<file path="config.mk">
export PLATFORM = ihp-sg13g2
export DESIGN_NAME = pattern_sequencer
export DESIGN_NICKNAME = d
export VERILOG_FILES = /design/src/rtl/pattern_sequencer.sv
export SDC_FILE = /design/constraint.sdc
export NUM_CORES = 1
export LEC_CHECK = 0
export CAP_MARGIN = 10
export CORE_MARGIN = 25
export CORE_UTILIZATION = 45
export DETAILED_ROUTE_END_ITERATION = 12
export DONT_BUFFER_PORTS = 1
export SYNTH_ARGS = -nofsm -noshare
export SYNTH_HDL_FRONTEND = slang
export SYNTH_SLANG_ARGS = --single-unit
</file>
<file path="constraint.sdc">
create_clock -name clk -period 1.5 [get_ports clk]
set_clock_uncertainty 0.15 [all_clocks]
set_input_delay 0.15 -clock clk [delete_from_list [all_inputs] [get_ports clk]]
set_output_delay 0.15 -clock clk [all_outputs]
set_load 0.01 [all_outputs]
</file>
<file path="src/rtl/pattern_sequencer.sv">
// Test-pattern selector: debounced manual stepping plus frame-counted auto-cycle, committed at frame_start.
// Optional macro PAT_SEQ_PREV_EN adds a debounced btn_prev input that steps the pattern backwards.
module pattern_sequencer #(
    parameter int unsigned NUM_PATTERNS    = 8,
    parameter int unsigned DEBOUNCE_CYCLES = 500000,
    parameter int unsigned AUTO_FRAMES     = 120
) (
    input  logic       clk,
    input  logic       reset,
    input  logic       frame_start,
    input  logic       btn_next,
`ifdef PAT_SEQ_PREV_EN
    input  logic       btn_prev,
`endif
    input  logic       auto_en,
    output logic [2:0] pattern_sel,
    output logic       pattern_update,
    output logic       auto_active
);
    localparam int unsigned DbW = (DEBOUNCE_CYCLES > 1) ? $clog2(DEBOUNCE_CYCLES) : 1;
    localparam int unsigned FcW = (AUTO_FRAMES > 1) ? $clog2(AUTO_FRAMES) : 1;
    localparam logic [DbW-1:0] DbLast  = DbW'(DEBOUNCE_CYCLES - 1);
    localparam logic [FcW-1:0] FcLast  = FcW'(AUTO_FRAMES - 1);
    localparam logic [2:0]     SelLast = 3'(NUM_PATTERNS - 1);

    typedef enum logic [0:0] {StManual, StAuto} state_e;

    state_e         state_q;
    logic [FcW-1:0] frame_cnt_q;

    logic           nsync1_q, nsync2_q, ndeb_q;
    logic [DbW-1:0] ncnt_q;
    logic           pend_next_q;
    logic           pend_next_eff;

    logic           pend_prev_eff;
    logic           expire, do_adv, do_ret, step;
    logic [2:0]     sel_inc, sel_dec;

    // A rise on the final stable cycle counts as pending in that same cycle.
    assign pend_next_eff = pend_next_q | (nsync2_q & ~ndeb_q & (ncnt_q == DbLast));

    always_ff @(posedge clk) begin
        if (reset) begin
            nsync1_q <= 1'b0;
            nsync2_q <= 1'b0;
            ndeb_q   <= 1'b0;
            ncnt_q   <= '0;
        end else begin
            nsync1_q <= btn_next;
            nsync2_q <= nsync1_q;
            if (nsync2_q == ndeb_q) begin
                ncnt_q <= '0;
            end else if (ncnt_q == DbLast) begin
                ndeb_q <= nsync2_q;
                ncnt_q <= '0;
            end else begin
                ncnt_q <= ncnt_q + DbW'(1);
            end
        end
    end

`ifdef PAT_SEQ_PREV_EN
    logic           psync1_q, psync2_q, pdeb_q;
    logic [DbW-1:0] pcnt_q;
    logic           pend_prev_q;

    assign pend_prev_eff = pend_prev_q | (psync2_q & ~pdeb_q & (pcnt_q == DbLast));

    always_ff @(posedge clk) begin
        if (reset) begin
            psync1_q    <= 1'b0;
            psync2_q    <= 1'b0;
            pdeb_q      <= 1'b0;
            pcnt_q      <= '0;
            pend_prev_q <= 1'b0;
        end else begin
            psync1_q    <= btn_prev;
            psync2_q    <= psync1_q;
            pend_prev_q <= frame_start ? 1'b0 : pend_prev_eff;
            if (psync2_q == pdeb_q) begin
                pcnt_q <= '0;
            end else if (pcnt_q == DbLast) begin
                pdeb_q <= psync2_q;
                pcnt_q <= '0;
            end else begin
                pcnt_q <= pcnt_q + DbW'(1);
            end
        end
    end
`else
    assign pend_prev_eff = 1'b0;
`endif

    always_comb begin
        expire  = (state_q == StAuto) && (frame_cnt_q == FcLast);
        // Simultaneous next and prev requests cancel; auto expiry is then ignored too.
        do_adv  = (pend_next_eff & ~pend_prev_eff) | (~pend_next_eff & ~pend_prev_eff & expire);
        do_ret  = pend_prev_eff & ~pend_next_eff;
        step    = pend_next_eff | pend_prev_eff | expire;
        sel_inc = (pattern_sel == SelLast) ? 3'd0 : pattern_sel + 3'd1;
        sel_dec = (pattern_sel == 3'd0) ? SelLast : pattern_sel - 3'd1;
    end

    always_ff @(posedge clk) begin
        if (reset) begin
            state_q        <= StManual;
            frame_cnt_q    <= '0;
            pend_next_q    <= 1'b0;
            pattern_sel    <= 3'd0;
            pattern_update <= 1'b0;
            auto_active    <= 1'b0;
        end else begin
            pattern_update <= 1'b0;
            pend_next_q    <= pend_next_eff;
            if (frame_start) begin
                pend_next_q <= 1'b0;
                if (do_adv) begin
                    pattern_sel    <= sel_inc;
                    pattern_update <= 1'b1;
                end else if (do_ret) begin
                    pattern_sel    <= sel_dec;
                    pattern_update <= 1'b1;
                end
                if (((state_q == StAuto) != auto_en) || step) begin
                    frame_cnt_q <= '0;
                end else if (state_q == StAuto) begin
                    frame_cnt_q <= frame_cnt_q + FcW'(1);
                end
                state_q     <= auto_en ? StAuto : StManual;
                auto_active <= auto_en;
            end
        end
    end
endmodule

</file>
==> results of run 1 <==
-- cells in the mapped netlist, drive strengths merged --
master / count / area, um^2
nand2b: 6 / 54.43
nand3: 11 / 99.79
a21oi: 13 / 123.4
xnor2: 20 / 290.3
and3: 2 / 25.40
a21o: 3 / 38.10
and2: 1 / 9.072
dfrbpq: 35 / 1715
nor2: 30 / 221.4
xor2: 6 / 87.09
nand4: 6 / 65.32
nor2b: 6 / 54.43
nand2: 13 / 94.35
buf: 5 / 76.20
nor3: 9 / 88.91
or2: 2 / 18.14
tiehi: 1 / 7.258
and4: 1 / 14.52
inv: 9 / 48.99
nor4: 4 / 54.43
-- metal layers --
layer,part of all wire (%),vias up
Metal1,-,730
Metal3,40,8
Metal4,1.4,0
Metal2,59,540
Metal5,0,-
-- through the flow --
step                      setup slack [ps]  total power [uW]  std cells  util (%)  hold slack, ps
after floorplan                      110.1              1311        217         -           90.13
after global placement               77.66              1310        225     52.11           60.85
after detailed placement             19.81              1310        225     52.11           61.09
after global routing                 2.246              1834        250     56.76           8.379
final                                53.39              1764        250     56.76           20.15
after CTS                            1.358              1777        246     56.08           13.94
-- worst min-delay path by stage --
| stage | start | endpoint | slack, ps | cells after the start |
|---|---|---|---|---|
| floorplan | btn_next | nsync1_q | 90 | 1 |
| global placement | reset | auto_active | 60 | 1 |
| detailed placement | reset | auto_active | 60 | 1 |
| CTS | frame_start | frame_cnt_q[6] | 10 | 5 |
| global route | frame_start | frame_cnt_q[6] | 8 | 5 |
| finish | frame_start | frame_cnt_q[6] | 20 | 5 |
-- cell type report --
type | instances | area (um^2) | area share (%)
Clock buffer | 9 | 130.6 | 3.472
Clock inverter | 5 | 27.22 | 0.7232
Inverter | 9 | 48.99 | 1.302
Multi-Input combinational cell | 133 | 1354 | 35.97
Sequential cell | 35 | 1715 | 45.56
Tie cell | 35 | 254.0 | 6.750
Timing Repair Buffer | 24 | 234.1 | 6.220
-- power by group --
group          internal, uW  switching, uW  total [uW]
combinational          16.7           25.7        42.3
clock                   230            223         453
sequential             1270           3.32        1270
total                  1510            252        1760
-- critical path, cell delays in order --
cell                  delay [ps]
sg13g2_dlygate4sd3_1         370
sg13g2_nand2_1                60
sg13g2_dlygate4sd3_1         380
sg13g2_a21oi_1                60
sg13g2_dlygate4sd3_1         380
-- cell families (layout without fill, tap and decap cells) --
kind of cell,after synthesis,after routing,synth area share [%]
AOI/OAI and AO/OA,16,16,5.068
xor gates and xnor gates,26,26,11.85
buffers and inverters,14,47,3.929
DFF,35,35,53.82
other,1,35,0.2278
and+or+nand+nor,91,91,25.11
-- state kept, by name, summed over array words and instances (netlist names) --
signal / count
nsync1_q: 1
auto_active: 1
ncnt_q: 19
pend_next_q: 1
frame_cnt_q: 7
pattern_sel: 3
nsync2_q: 1
pattern_update: 1
ndeb_q: 1
-- repair_timing --
item	in CTS	in global routing
cloned	0	0
endpoints found under the setup margin	1	9
endpoints found under the hold margin	15	0
setup buffers	1	2
resized for setup	0	3
hold buffers	6	0
==> summary.json, run 1 <==
{
  "finish.instance_area": {"value": 3763, "unit": "um^2"},
  "die_width": {"value": 134.1, "unit": "um"},
  "drv_cap": {"value": 0},
  "count_of_state_elements_after_synthesis": {"value": 35},
  "final_hold_viol_count": {"value": 0},
  "routability_congestion_estimate": {"value": 0.4663},
  "detailedRoute.firstIterationViolations": {"value": 57},
  "floorplan.core_area": {"value": 6630, "unit": "um^2"},
  "antenna_found_initial": {"value": 0},
  "clock_tree.root_cell": {"value": "sg13g2_buf_4"},
  "cp_data_required_time": {"value": 1460, "unit": "ps"},
  "sequential_share_of_the_synthesized_area": {"value": 53.82, "unit": "%"},
  "synth_cells": {"value": 183},
  "status": {"value": "finished clean"},
  "post-route-min-period": {"value": 1447, "unit": "ps"},
  "layout-drive-gt1-share": {"value": 7.200, "unit": "%"},
  "syn_area": {"value": 3186, "unit": "um^2"},
  "cts_sinks": {"value": 35},
  "reg2reg_depth": {"value": 8},
  "netlist-cell-type-count": {"value": 26},
  "detail_route.vias_per_cell": {"value": 5.112},
  "wl_metal3": {"value": 1862, "unit": "um"},
  "critical_path.endpoint_type": {"value": "flip-flop"},
  "route.vias.total": {"value": 1278},
  "tritoncts": {"value": "built"},
  "irDropWorstVdd": {"value": 3.411, "unit": "mV"},
  "port_buffers": {"value": 0},
  "postPlaceCellArea": {"value": 3455, "unit": "um^2"},
  "filler_cell_count": {"value": 378},
  "wl_metal2": {"value": 2721, "unit": "um"},
  "antenna_cells_inserted": {"value": 0},
  "criticalPathCategory": {"value": "input pin to flip-flop"},
  "critical_path.reg2reg.endpoint": {"value": "frame_cnt_q[3]"},
  "grt.overflow.total": {"value": 0},
  "clkTransAtPathRegs": {"value": 40, "unit": "ps"},
  "first_global_vias": {"value": 1295},
  "layout.nets": {"value": 252},
  "cellLeakagePower": {"value": 0.1884, "unit": "uW"},
  "global_route.usage.metal2": {"value": 10.33, "unit": "%"},
  "wl": {"value": 4647, "unit": "um"},
  "critical_path.startpoint_type": {"value": "input pin"},
  "critical_path_arrival": {"value": 1400, "unit": "ps"},
  "crit_path_max_fanout": {"value": 3},
  "io_pins": {"value": 10},
  "yosysWarnings": {"value": 1},
  "tap-cell-count": {"value": 0},
  "use_metal4": {"value": 0, "unit": "%"},
  "postSynthAreaPerCell": {"value": 17.41, "unit": "um^2"},
  "worst-r2r-setup-slack": {"value": 100, "unit": "ps"},
  "drc": {"value": 0},
  "routed_wire_length_per_instance": {"value": 18.59, "unit": "um"},
  "floorplan.die_area": {"value": 17990, "unit": "um^2"},
  "cts_buffer_depth": {"value": 2},
  "post-dp-hpwl": {"value": 3374, "unit": "um"},
  "tns": {"value": 0, "unit": "ps"},
  "die_height": {"value": 134.1, "unit": "um"},
  "slew_headroom": {"value": 89.26, "unit": "%"},
  "grt.metal3_usage": {"value": 5.880, "unit": "%"},
  "fp-row-count": {"value": 21},
  "fanout_violations": {"value": 0},
  "route.metal4.wl": {"value": 64, "unit": "um"},
  "worstHoldPathType": {"value": "input pin to flip-flop"},
  "grt.busiest_layer": {"value": "Metal2"},
  "final_cell_mix": {"value": "35 x sg13g2_dfrbpq_1, 35 x sg13g2_tiehi, 29 x sg13g2_nor2_1"},
  "power-per-cell-area": {"value": 468.8, "unit": "nW/um^2"},
  "number_of_pins_exceeding_their_max_slew_limit_in_the_final_report": {"value": 0},
  "global_route.usage.total": {"value": 3.924, "unit": "%"},
  "number_of_cts_inserted_buffers": {"value": 9},
  "detailedRoute.firstPassIterationCount": {"value": 5},
  "critical_path.startpoint": {"value": "auto_en"},
  "cp-endpoint": {"value": "auto_active"},
  "initial_core_util": {"value": 48.06, "unit": "%"},
  "insertion_delay": {"value": 220, "unit": "ps"},
  "post-route-period-util": {"value": 96.44, "unit": "%"},
  "crit-reg2reg-launch": {"value": "ncnt_q[2]"},
  "tightest_slew": {"value": 269.3, "unit": "ps"},
  "setup_violations": {"value": 0},
  "cts.htree.levels": {"value": 3},
  "final_antenna_net_count": {"value": 0},
  "fmax": {"value": 0.6913, "unit": "GHz"},
  "rsz0062_at_grt": {"value": "no"},
  "grt_first_pass_wirelength": {"value": 7812, "unit": "um"},
  "syn2layout_area_growth": {"value": 18.11, "unit": "%"},
  "maximum_number_of_pins_on_one_net_before_global_route_repair": {"value": 13}
}
(Power assumes the default switching activity.)
==> run 2, diff against run 1 <==
==> constraint.sdc (replaced) <==
create_clock -name clk -period 1.3 [get_ports clk]
set_clock_uncertainty 0.15 [all_clocks]
set_input_delay 0.13 -clock clk [delete_from_list [all_inputs] [get_ports clk]]
set_output_delay 0.13 -clock clk [all_outputs]
set_load 0.01 [all_outputs]
==> run 2 against run 1 <==
  * Worst hold slack got worse by 26 ps
  * Count of clock-buffer cells in the layout unchanged
  * Highest routed layer unchanged
  * The run now ends with hold timing, setup timing unresolved
  * Critical endpoint is now pattern_sel[1]
  * Non-clock buffer count increased by 29
  * Final cell count increased by 12%
==> summary.json, run 2 (synthesis gave the netlist of run 1 again) <==
{
  "irDropWorstVdd": {"value": 3.893, "unit": "mV"},
  "initial_core_util": {"value": 48.06, "unit": "%"},
  "insertion_delay": {"value": 220, "unit": "ps"},
  "post-route-period-util": {"value": 103.3, "unit": "%"},
  "floorplan.die_area": {"value": 17990, "unit": "um^2"},
  "antenna_cells_inserted": {"value": 0},
  "cellLeakagePower": {"value": 0.1689, "unit": "uW"},
  "power.sequential.fraction": {"value": 71.9, "unit": "%"},
  "internal_power": {"value": 1749, "unit": "uW"},
  "failing_checks": {"value": "hold timing, setup timing"},
  "critical_path_arrival": {"value": 1290, "unit": "ps"},
  "syn2layout_area_growth": {"value": 31.15, "unit": "%"},
  "status": {"value": "finished with violations"},
  "final_common_cell": {"value": "sg13g2_tiehi"},
  "grt_first_pass_wirelength": {"value": 8481, "unit": "um"},
  "antenna_found_initial": {"value": 0},
  "final_hold_viol_count": {"value": 2},
  "fmax": {"value": 0.7445, "unit": "GHz"},
  "criticalPathCategory": {"value": "flip-flop to flip-flop"},
  "largest_register_ff_count": {"value": 19},
  "switchingPower": {"value": 285.7, "unit": "uW"},
  "crit_path_max_fanout": {"value": 6},
  "detailedRoute.firstPassIterationCount": {"value": 4},
  "switching_share": {"value": 14.04, "unit": "%"},
  "layout-drive-gt1-share": {"value": 18.28, "unit": "%"},
  "final_cell_mix": {"value": "35 x sg13g2_tiehi, 34 x sg13g2_buf_1, 32 x sg13g2_dfrbpq_1"},
  "number_of_pins_exceeding_their_max_slew_limit_in_the_final_report": {"value": 0},
  "critical_path.endpoint_type": {"value": "flip-flop"},
  "port_buffers": {"value": 0},
  "routability_congestion_estimate": {"value": 0.4567},
  "number_of_cts_inserted_buffers": {"value": 9},
  "worstHoldPathType": {"value": "input pin to flip-flop"},
  "tns": {"value": -210.5, "unit": "ps"},
  "final_antenna_net_count": {"value": 0},
  "first_global_vias": {"value": 1431},
  "share_comb_of_total_power": {"value": 2.8, "unit": "%"},
  "post-dp-hpwl": {"value": 3689, "unit": "um"},
  "fanout_violations": {"value": 0},
  "layout_top_registers": {"value": "ncnt_q: 19 flops, frame_cnt_q: 7 flops, pattern_sel: 3 flops"},
  "drc": {"value": 0},
  "cts_sinks": {"value": 35},
  "post-place-ws": {"value": -69.85, "unit": "ps"},
  "whs_path_depth": {"value": 4},
  "clock_tree.root_cell": {"value": "sg13g2_buf_4"},
  "setup_violations": {"value": 7},
  "fp-row-count": {"value": 21},
  "cts_buffer_depth": {"value": 2},
  "drv_cap": {"value": 0},
  "routed_wire_length_per_instance": {"value": 18.53, "unit": "um"},
  "tritoncts": {"value": "built"},
  "route.vias.total": {"value": 1435},
  "maximum_number_of_pins_on_one_net_before_global_route_repair": {"value": 13},
  "cp_data_required_time": {"value": 1250, "unit": "ps"},
  "p_clk_share": {"value": 25.3, "unit": "%"},
  "grt.overflow.total": {"value": 0},
  "design_power_total": {"value": 2035, "unit": "uW"},
  "cts.htree.levels": {"value": 3},
  "io_pins": {"value": 10},
  "finalHoldWorstSlack": {"value": -5.380, "unit": "ps"},
  "clkTransAtPathRegs": {"value": 40, "unit": "ps"},
  "detailedRoute.firstIterationViolations": {"value": 138},
  "die_width": {"value": 134.1, "unit": "um"},
  "rsz0062_at_grt": {"value": "yes"},
  "post-route-min-period": {"value": 1343, "unit": "ps"},
  "detail_route.vias_per_cell": {"value": 5.143},
  "tap-cell-count": {"value": 0},
  "reg2reg_depth": {"value": 9},
  "wl": {"value": 5170, "unit": "um"},
  "timing.final.ws_setup": {"value": -43.22, "unit": "ps"},
  "tightest_slew": {"value": 354.5, "unit": "ps"},
  "top_register": {"value": "ncnt_q"},
  "global_route.usage.total": {"value": 4.318, "unit": "%"},
  "slew_headroom": {"value": 85.86, "unit": "%"},
  "layout.nets": {"value": 281},
  "critical_path.startpoint_type": {"value": "flip-flop"},
  "die_height": {"value": 134.1, "unit": "um"},
  "power-per-cell-area": {"value": 487.0, "unit": "nW/um^2"},
  "floorplan.core_area": {"value": 6630, "unit": "um^2"}
}
run 2: cell types whose count changed in the layout (fill, tap and decap cells not counted), sizes merged:
cell,delta
buf,+26
dlygate4sd3,+3
run 2: area by class of cell:
class / instances / area [um^2]
fillers: 354 / 2451
flip-flops and latches: 35 / 1720
multi-input cells: 133 / 1459
repair buffers: 53 / 538.9
tie cells: 35 / 254.0
clock buffers: 9 / 130.6
inverters: 9 / 48.99
clock inverters: 5 / 27.22
run 2: worst max-delay path, cell delays in order, from the launching register on:
cell             delay, ps
sg13g2_dfrbpq_1        190
sg13g2_nand4_1         120
sg13g2_buf_4           110
sg13g2_nor3_2           60
sg13g2_nand4_1         140
sg13g2_buf_4           130
sg13g2_buf_1           100
sg13g2_a21oi_2          80
sg13g2_xnor2_1         100
sg13g2_nor2_1           40
run 2: stage by stage:
step	hold WS, ps	util, %	cell area, um^2	instances
6_report	-5.380	63.03	4179	279
5_1_grt	4.549	63.03	4179	279
2_1_floorplan	70.13	-	3487	217
4_1_cts	-181.6	61.44	4073	273
3_5_place_dp	40.48	54.90	3640	240
3_3_place_gp	38.07	54.90	3640	240
run 2: path summary, 6_finish.rpt:
path / slack (ps) / from / to
setup reg to reg: -40 / ncnt_q[1] / pattern_sel[1]
setup / recovery: -40 / ncnt_q[1] / pattern_sel[1]
hold / removal: -5 / frame_start / frame_cnt_q[2]
hold reg to reg: 110 / nsync1_q / nsync2_q
run 2: routing by layer:
layer | track usage, % | wire length, um | share of wire [%]
Metal5 | 0 | 0 | 0
Metal4 | 0 | 178 | 3.4
Metal3 | 5.542 | 1780 | 34
Metal2 | 12.57 | 3211 | 62
run 2: power groups by stage:
| stage | Clock (uW) | Sequential (uW) | Combinational [uW] |
|---|---|---|---|
| after global routing | 592 | 1460 | 63.5 |
| after detailed placement | 0 | 1480 | 34.9 |
| after CTS | 538 | 1460 | 49.0 |
| after floorplan | 0 | 1480 | 33.9 |
| final | 515 | 1460 | 56.2 |
| after global placement | 0 | 1480 | 34.2 |
run 2: repair_timing:
action                                  in CTS  in global routing
pin swaps                                    9                 13
endpoints found under the hold margin       17                  7
gates resized for setup                     10                 15
endpoints found under the setup margin      14                 31
hold buffers                                 8                  1
setup buffers                               11                  3
cloned                                       0                  0
==> run 3, diff against run 2 <==
--- a/config.mk
+++ b/config.mk
@@ -6,10 +6,11 @@
 export NUM_CORES = 1
 export LEC_CHECK = 0
 export CAP_MARGIN = 10
-export CORE_MARGIN = 25
+export CORE_MARGIN = 30
 export CORE_UTILIZATION = 45
 export DETAILED_ROUTE_END_ITERATION = 12
 export DONT_BUFFER_PORTS = 1
+export GPL_TIMING_DRIVEN = 0
 export SYNTH_ARGS = -nofsm -noshare
 export SYNTH_HDL_FRONTEND = slang
 export SYNTH_SLANG_ARGS = --single-unit
==> constraint.sdc (replaced) <==
create_clock -name clk -period 1.3 [get_ports clk]
set_clock_uncertainty 0.15 [all_clocks]
set_input_delay 0.13 -clock clk [delete_from_list [all_inputs] [get_ports clk]]
set_output_delay 0.13 -clock clk [all_outputs]
set_load 0.05 [all_outputs]
==> run 3 against run 2 <==
  * The run ends with setup timing unresolved
  * Critical path depth unchanged
  * Combinational power increased by 11%
  * Count of clock-buffer cells in the layout increased by 2
  * Final cell count decreased by 5.4%
  * Global-route usage decreased by 0.91 points
  * Wire length decreased by 3.8%
  * Setup slack got worse by 120 ps
  * Power increased by 2.1%
  * Sequential power about the same
  * Flip-flop and latch count unchanged
  * Sequential share of layout area increased by 0.19 points
  * Core utilization decreased by 3.1 points
  * Critical endpoint is now frame_cnt_q[2]
==> summary.json, run 3 (synthesis gave the netlist of run 1 again) <==
{
  "final_hold_viol_count": {"value": 0},
  "power.sequential.fraction": {"value": 70.6, "unit": "%"},
  "utilization": {"value": 59.95, "unit": "%"},
  "cts_sinks": {"value": 35},
  "critical_path_arrival": {"value": 1410, "unit": "ps"},
  "clock_tree.root_cell": {"value": "sg13g2_buf_4"},
  "drc": {"value": 0},
  "wl": {"value": 4976, "unit": "um"},
  "routed_wire_length_per_instance": {"value": 18.85, "unit": "um"},
  "floorplan.die_area": {"value": 20780, "unit": "um^2"},
  "dp.cells": {"value": 222},
  "setup_violations": {"value": 30},
  "cellLeakagePower": {"value": 0.1930, "unit": "uW"},
  "route.metal4.wl": {"value": 151, "unit": "um"},
  "maximum_number_of_pins_on_one_net_before_global_route_repair": {"value": 9},
  "status": {"value": "finished with violations"},
  "antenna_cells_inserted": {"value": 0},
  "criticalPathCategory": {"value": "flip-flop to flip-flop"},
  "route.vias.total": {"value": 1384},
  "tap-cell-count": {"value": 0},
  "rsz0062_at_grt": {"value": "yes"},
  "tritoncts": {"value": "built"},
  "cp_data_required_time": {"value": 1250, "unit": "ps"},
  "critical_path.startpoint": {"value": "ncnt_q[0]"},
  "syn2layout_area_growth": {"value": 30.69, "unit": "%"},
  "number_of_cts_inserted_buffers": {"value": 9},
  "largest_register_ff_count": {"value": 19},
  "slew_headroom": {"value": 85.05, "unit": "%"},
  "layoutNonFillerInstCount": {"value": 264},
  "wl_metal3": {"value": 1941, "unit": "um"},
  "fp-row-count": {"value": 22},
  "antenna_found_initial": {"value": 0},
  "wl_metal2": {"value": 2867, "unit": "um"},
  "post-dp-hpwl": {"value": 3298, "unit": "um"},
  "first_global_vias": {"value": 1436},
  "tightest_slew": {"value": 374.9, "unit": "ps"},
  "fmax": {"value": 0.6854, "unit": "GHz"},
  "fanout_violations": {"value": 0},
  "switching_share": {"value": 14.81, "unit": "%"},
  "routability_congestion_estimate": {"value": 0.4818},
  "layout-drive-gt1-share": {"value": 23.48, "unit": "%"},
  "cts.htree.levels": {"value": 3},
  "final_antenna_net_count": {"value": 0},
  "crit_path_max_fanout": {"value": 8},
  "drv_cap": {"value": 0},
  "failing_checks": {"value": "setup timing"},
  "worstHoldStart": {"value": "auto_en"},
  "final_common_cell": {"value": "sg13g2_tiehi"},
  "worstHoldPathType": {"value": "input pin to flip-flop"},
  "global_route.usage.total": {"value": 3.409, "unit": "%"},
  "layout_top_registers": {"value": "ncnt_q: 19 flops, frame_cnt_q: 7 flops, pattern_sel: 3 flops"},
  "post-route-min-period": {"value": 1459, "unit": "ps"},
  "layout.nets": {"value": 264},
  "filler_cell_count": {"value": 367},
  "floorplan.core_area": {"value": 6946, "unit": "um^2"},
  "detailedRoute.firstIterationViolations": {"value": 38},
  "detail_route.vias_per_cell": {"value": 5.242},
  "final_cell_mix": {"value": "35 x sg13g2_tiehi, 31 x sg13g2_dfrbpq_1, 23 x sg13g2_nor2_2"},
  "critical_path.startpoint_type": {"value": "flip-flop"},
  "die_height": {"value": 144.1, "unit": "um"},
  "detailedRoute.firstPassIterationCount": {"value": 4},
  "p_clk_share": {"value": 26.4, "unit": "%"},
  "io_pins": {"value": 10},
  "initial_core_util": {"value": 45.87, "unit": "%"},
  "grt_first_pass_wirelength": {"value": 8128, "unit": "um"},
  "die_width": {"value": 144.1, "unit": "um"},
  "critical_path.endpoint_type": {"value": "flip-flop"},
  "multi_input_area": {"value": 1479, "unit": "um^2"},
  "top_register": {"value": "ncnt_q"},
  "cts_buffer_depth": {"value": 2},
  "number_of_pins_exceeding_their_max_slew_limit_in_the_final_report": {"value": 0},
  "regArea": {"value": 1722, "unit": "um^2"},
  "internal_power": {"value": 1770, "unit": "uW"},
  "switchingPower": {"value": 307.8, "unit": "uW"},
  "grt.overflow.total": {"value": 0},
  "power-per-cell-area": {"value": 499.1, "unit": "nW/um^2"},
  "port_buffers": {"value": 0},
  "post-route-period-util": {"value": 112.2, "unit": "%"},
  "insertion_delay": {"value": 220, "unit": "ps"},
  "crit-reg2reg-launch": {"value": "ncnt_q[0]"},
  "timing.final.ws_setup": {"value": -158.9, "unit": "ps"},
  "irDropWorstVdd": {"value": 9.723, "unit": "mV"},
  "clkTransAtPathRegs": {"value": 40, "unit": "ps"},
  "share_comb_of_total_power": {"value": 3.0, "unit": "%"}
}
[run 3: cell count changes in the layout (fill, tap and decap cells not counted), sizes merged]
| cell | before | now |
|---|---|---|
| dlygate4sd3 | 9 | 4 |
| buf | 53 | 43 |
[run 3: area by class of cell]
cell class	instances	area share (%)
clock inverters	5	0.6536
tie cells	35	6.100
clock buffers	11	3.486
repair buffers	32	9.935
flip-flops and latches	35	41.35
multi-input cells	133	35.51
plain buffers	4	1.786
inverters	9	1.176
[run 3: worst max-delay path: stages (launching register included)]
cell	delay (ps)
sg13g2_dfrbpq_2	190
sg13g2_nand4_1	150
sg13g2_buf_2	130
sg13g2_nor3_2	70
sg13g2_nand4_1	130
sg13g2_buf_4	120
sg13g2_buf_8	80
sg13g2_a21oi_2	130
sg13g2_a21o_1	140
sg13g2_a21oi_1	50
[run 3: metrics by stage]
step / hold slack (ps) / setup WS, ps / total power [uW] / TNS, ps / instance area, um^2
global route: 58.48 / -233.8 / 2148 / -5204 / 4164
finish: 63.02 / -158.9 / 2078 / -2811 / 4164
CTS: 47.38 / -124.1 / 2095 / -1925 / 4101
floorplan: 70.13 / -59.67 / 1518 / -704.2 / 3487
global placement: 74.25 / -321.5 / 1524 / -7683 / 3487
detailed placement: 73.45 / -812.8 / 1527 / -15810 / 3524
[run 3: power by group through the flow]
stage,Clock [uW],Combinational [uW],Sequential [uW]
floorplan,0,33.9,1480
global placement,0,39.4,1490
detailed placement,0,41.9,1490
CTS,569,60.0,1470
global route,613,69.1,1470
finish,549,62.3,1470
[run 3: timing repair]
action                     4_1_cts  5_1_grt
pin swaps                       20       13
resized for setup               32       12
setup endpoints to repair       31       31
hold endpoints to repair        12        0
hold buffers                     4        0
setup buffers                   31        3
gates cloned                     0        0
[run 3: final timing paths]
check / endpoint / slack (ps) / depth (start not counted)
setup / recovery: frame_cnt_q[2] / -160 / 9
hold / removal: frame_cnt_q[4] / 60 / 4
setup reg to reg: frame_cnt_q[2] / -160 / 9
hold reg to reg: nsync2_q / 120 / 1
[run 3: routing by layer]
| metal | vias up | GRT usage (%) | share of wire [%] |
|---|---|---|---|
| Metal4 | 2 | 0.06369 | 3.0 |
| Metal5 | - | 0 | 0.32 |
| Metal1 | 758 | - | - |
| Metal2 | 596 | 9.045 | 58 |
| Metal3 | 28 | 4.993 | 39 |
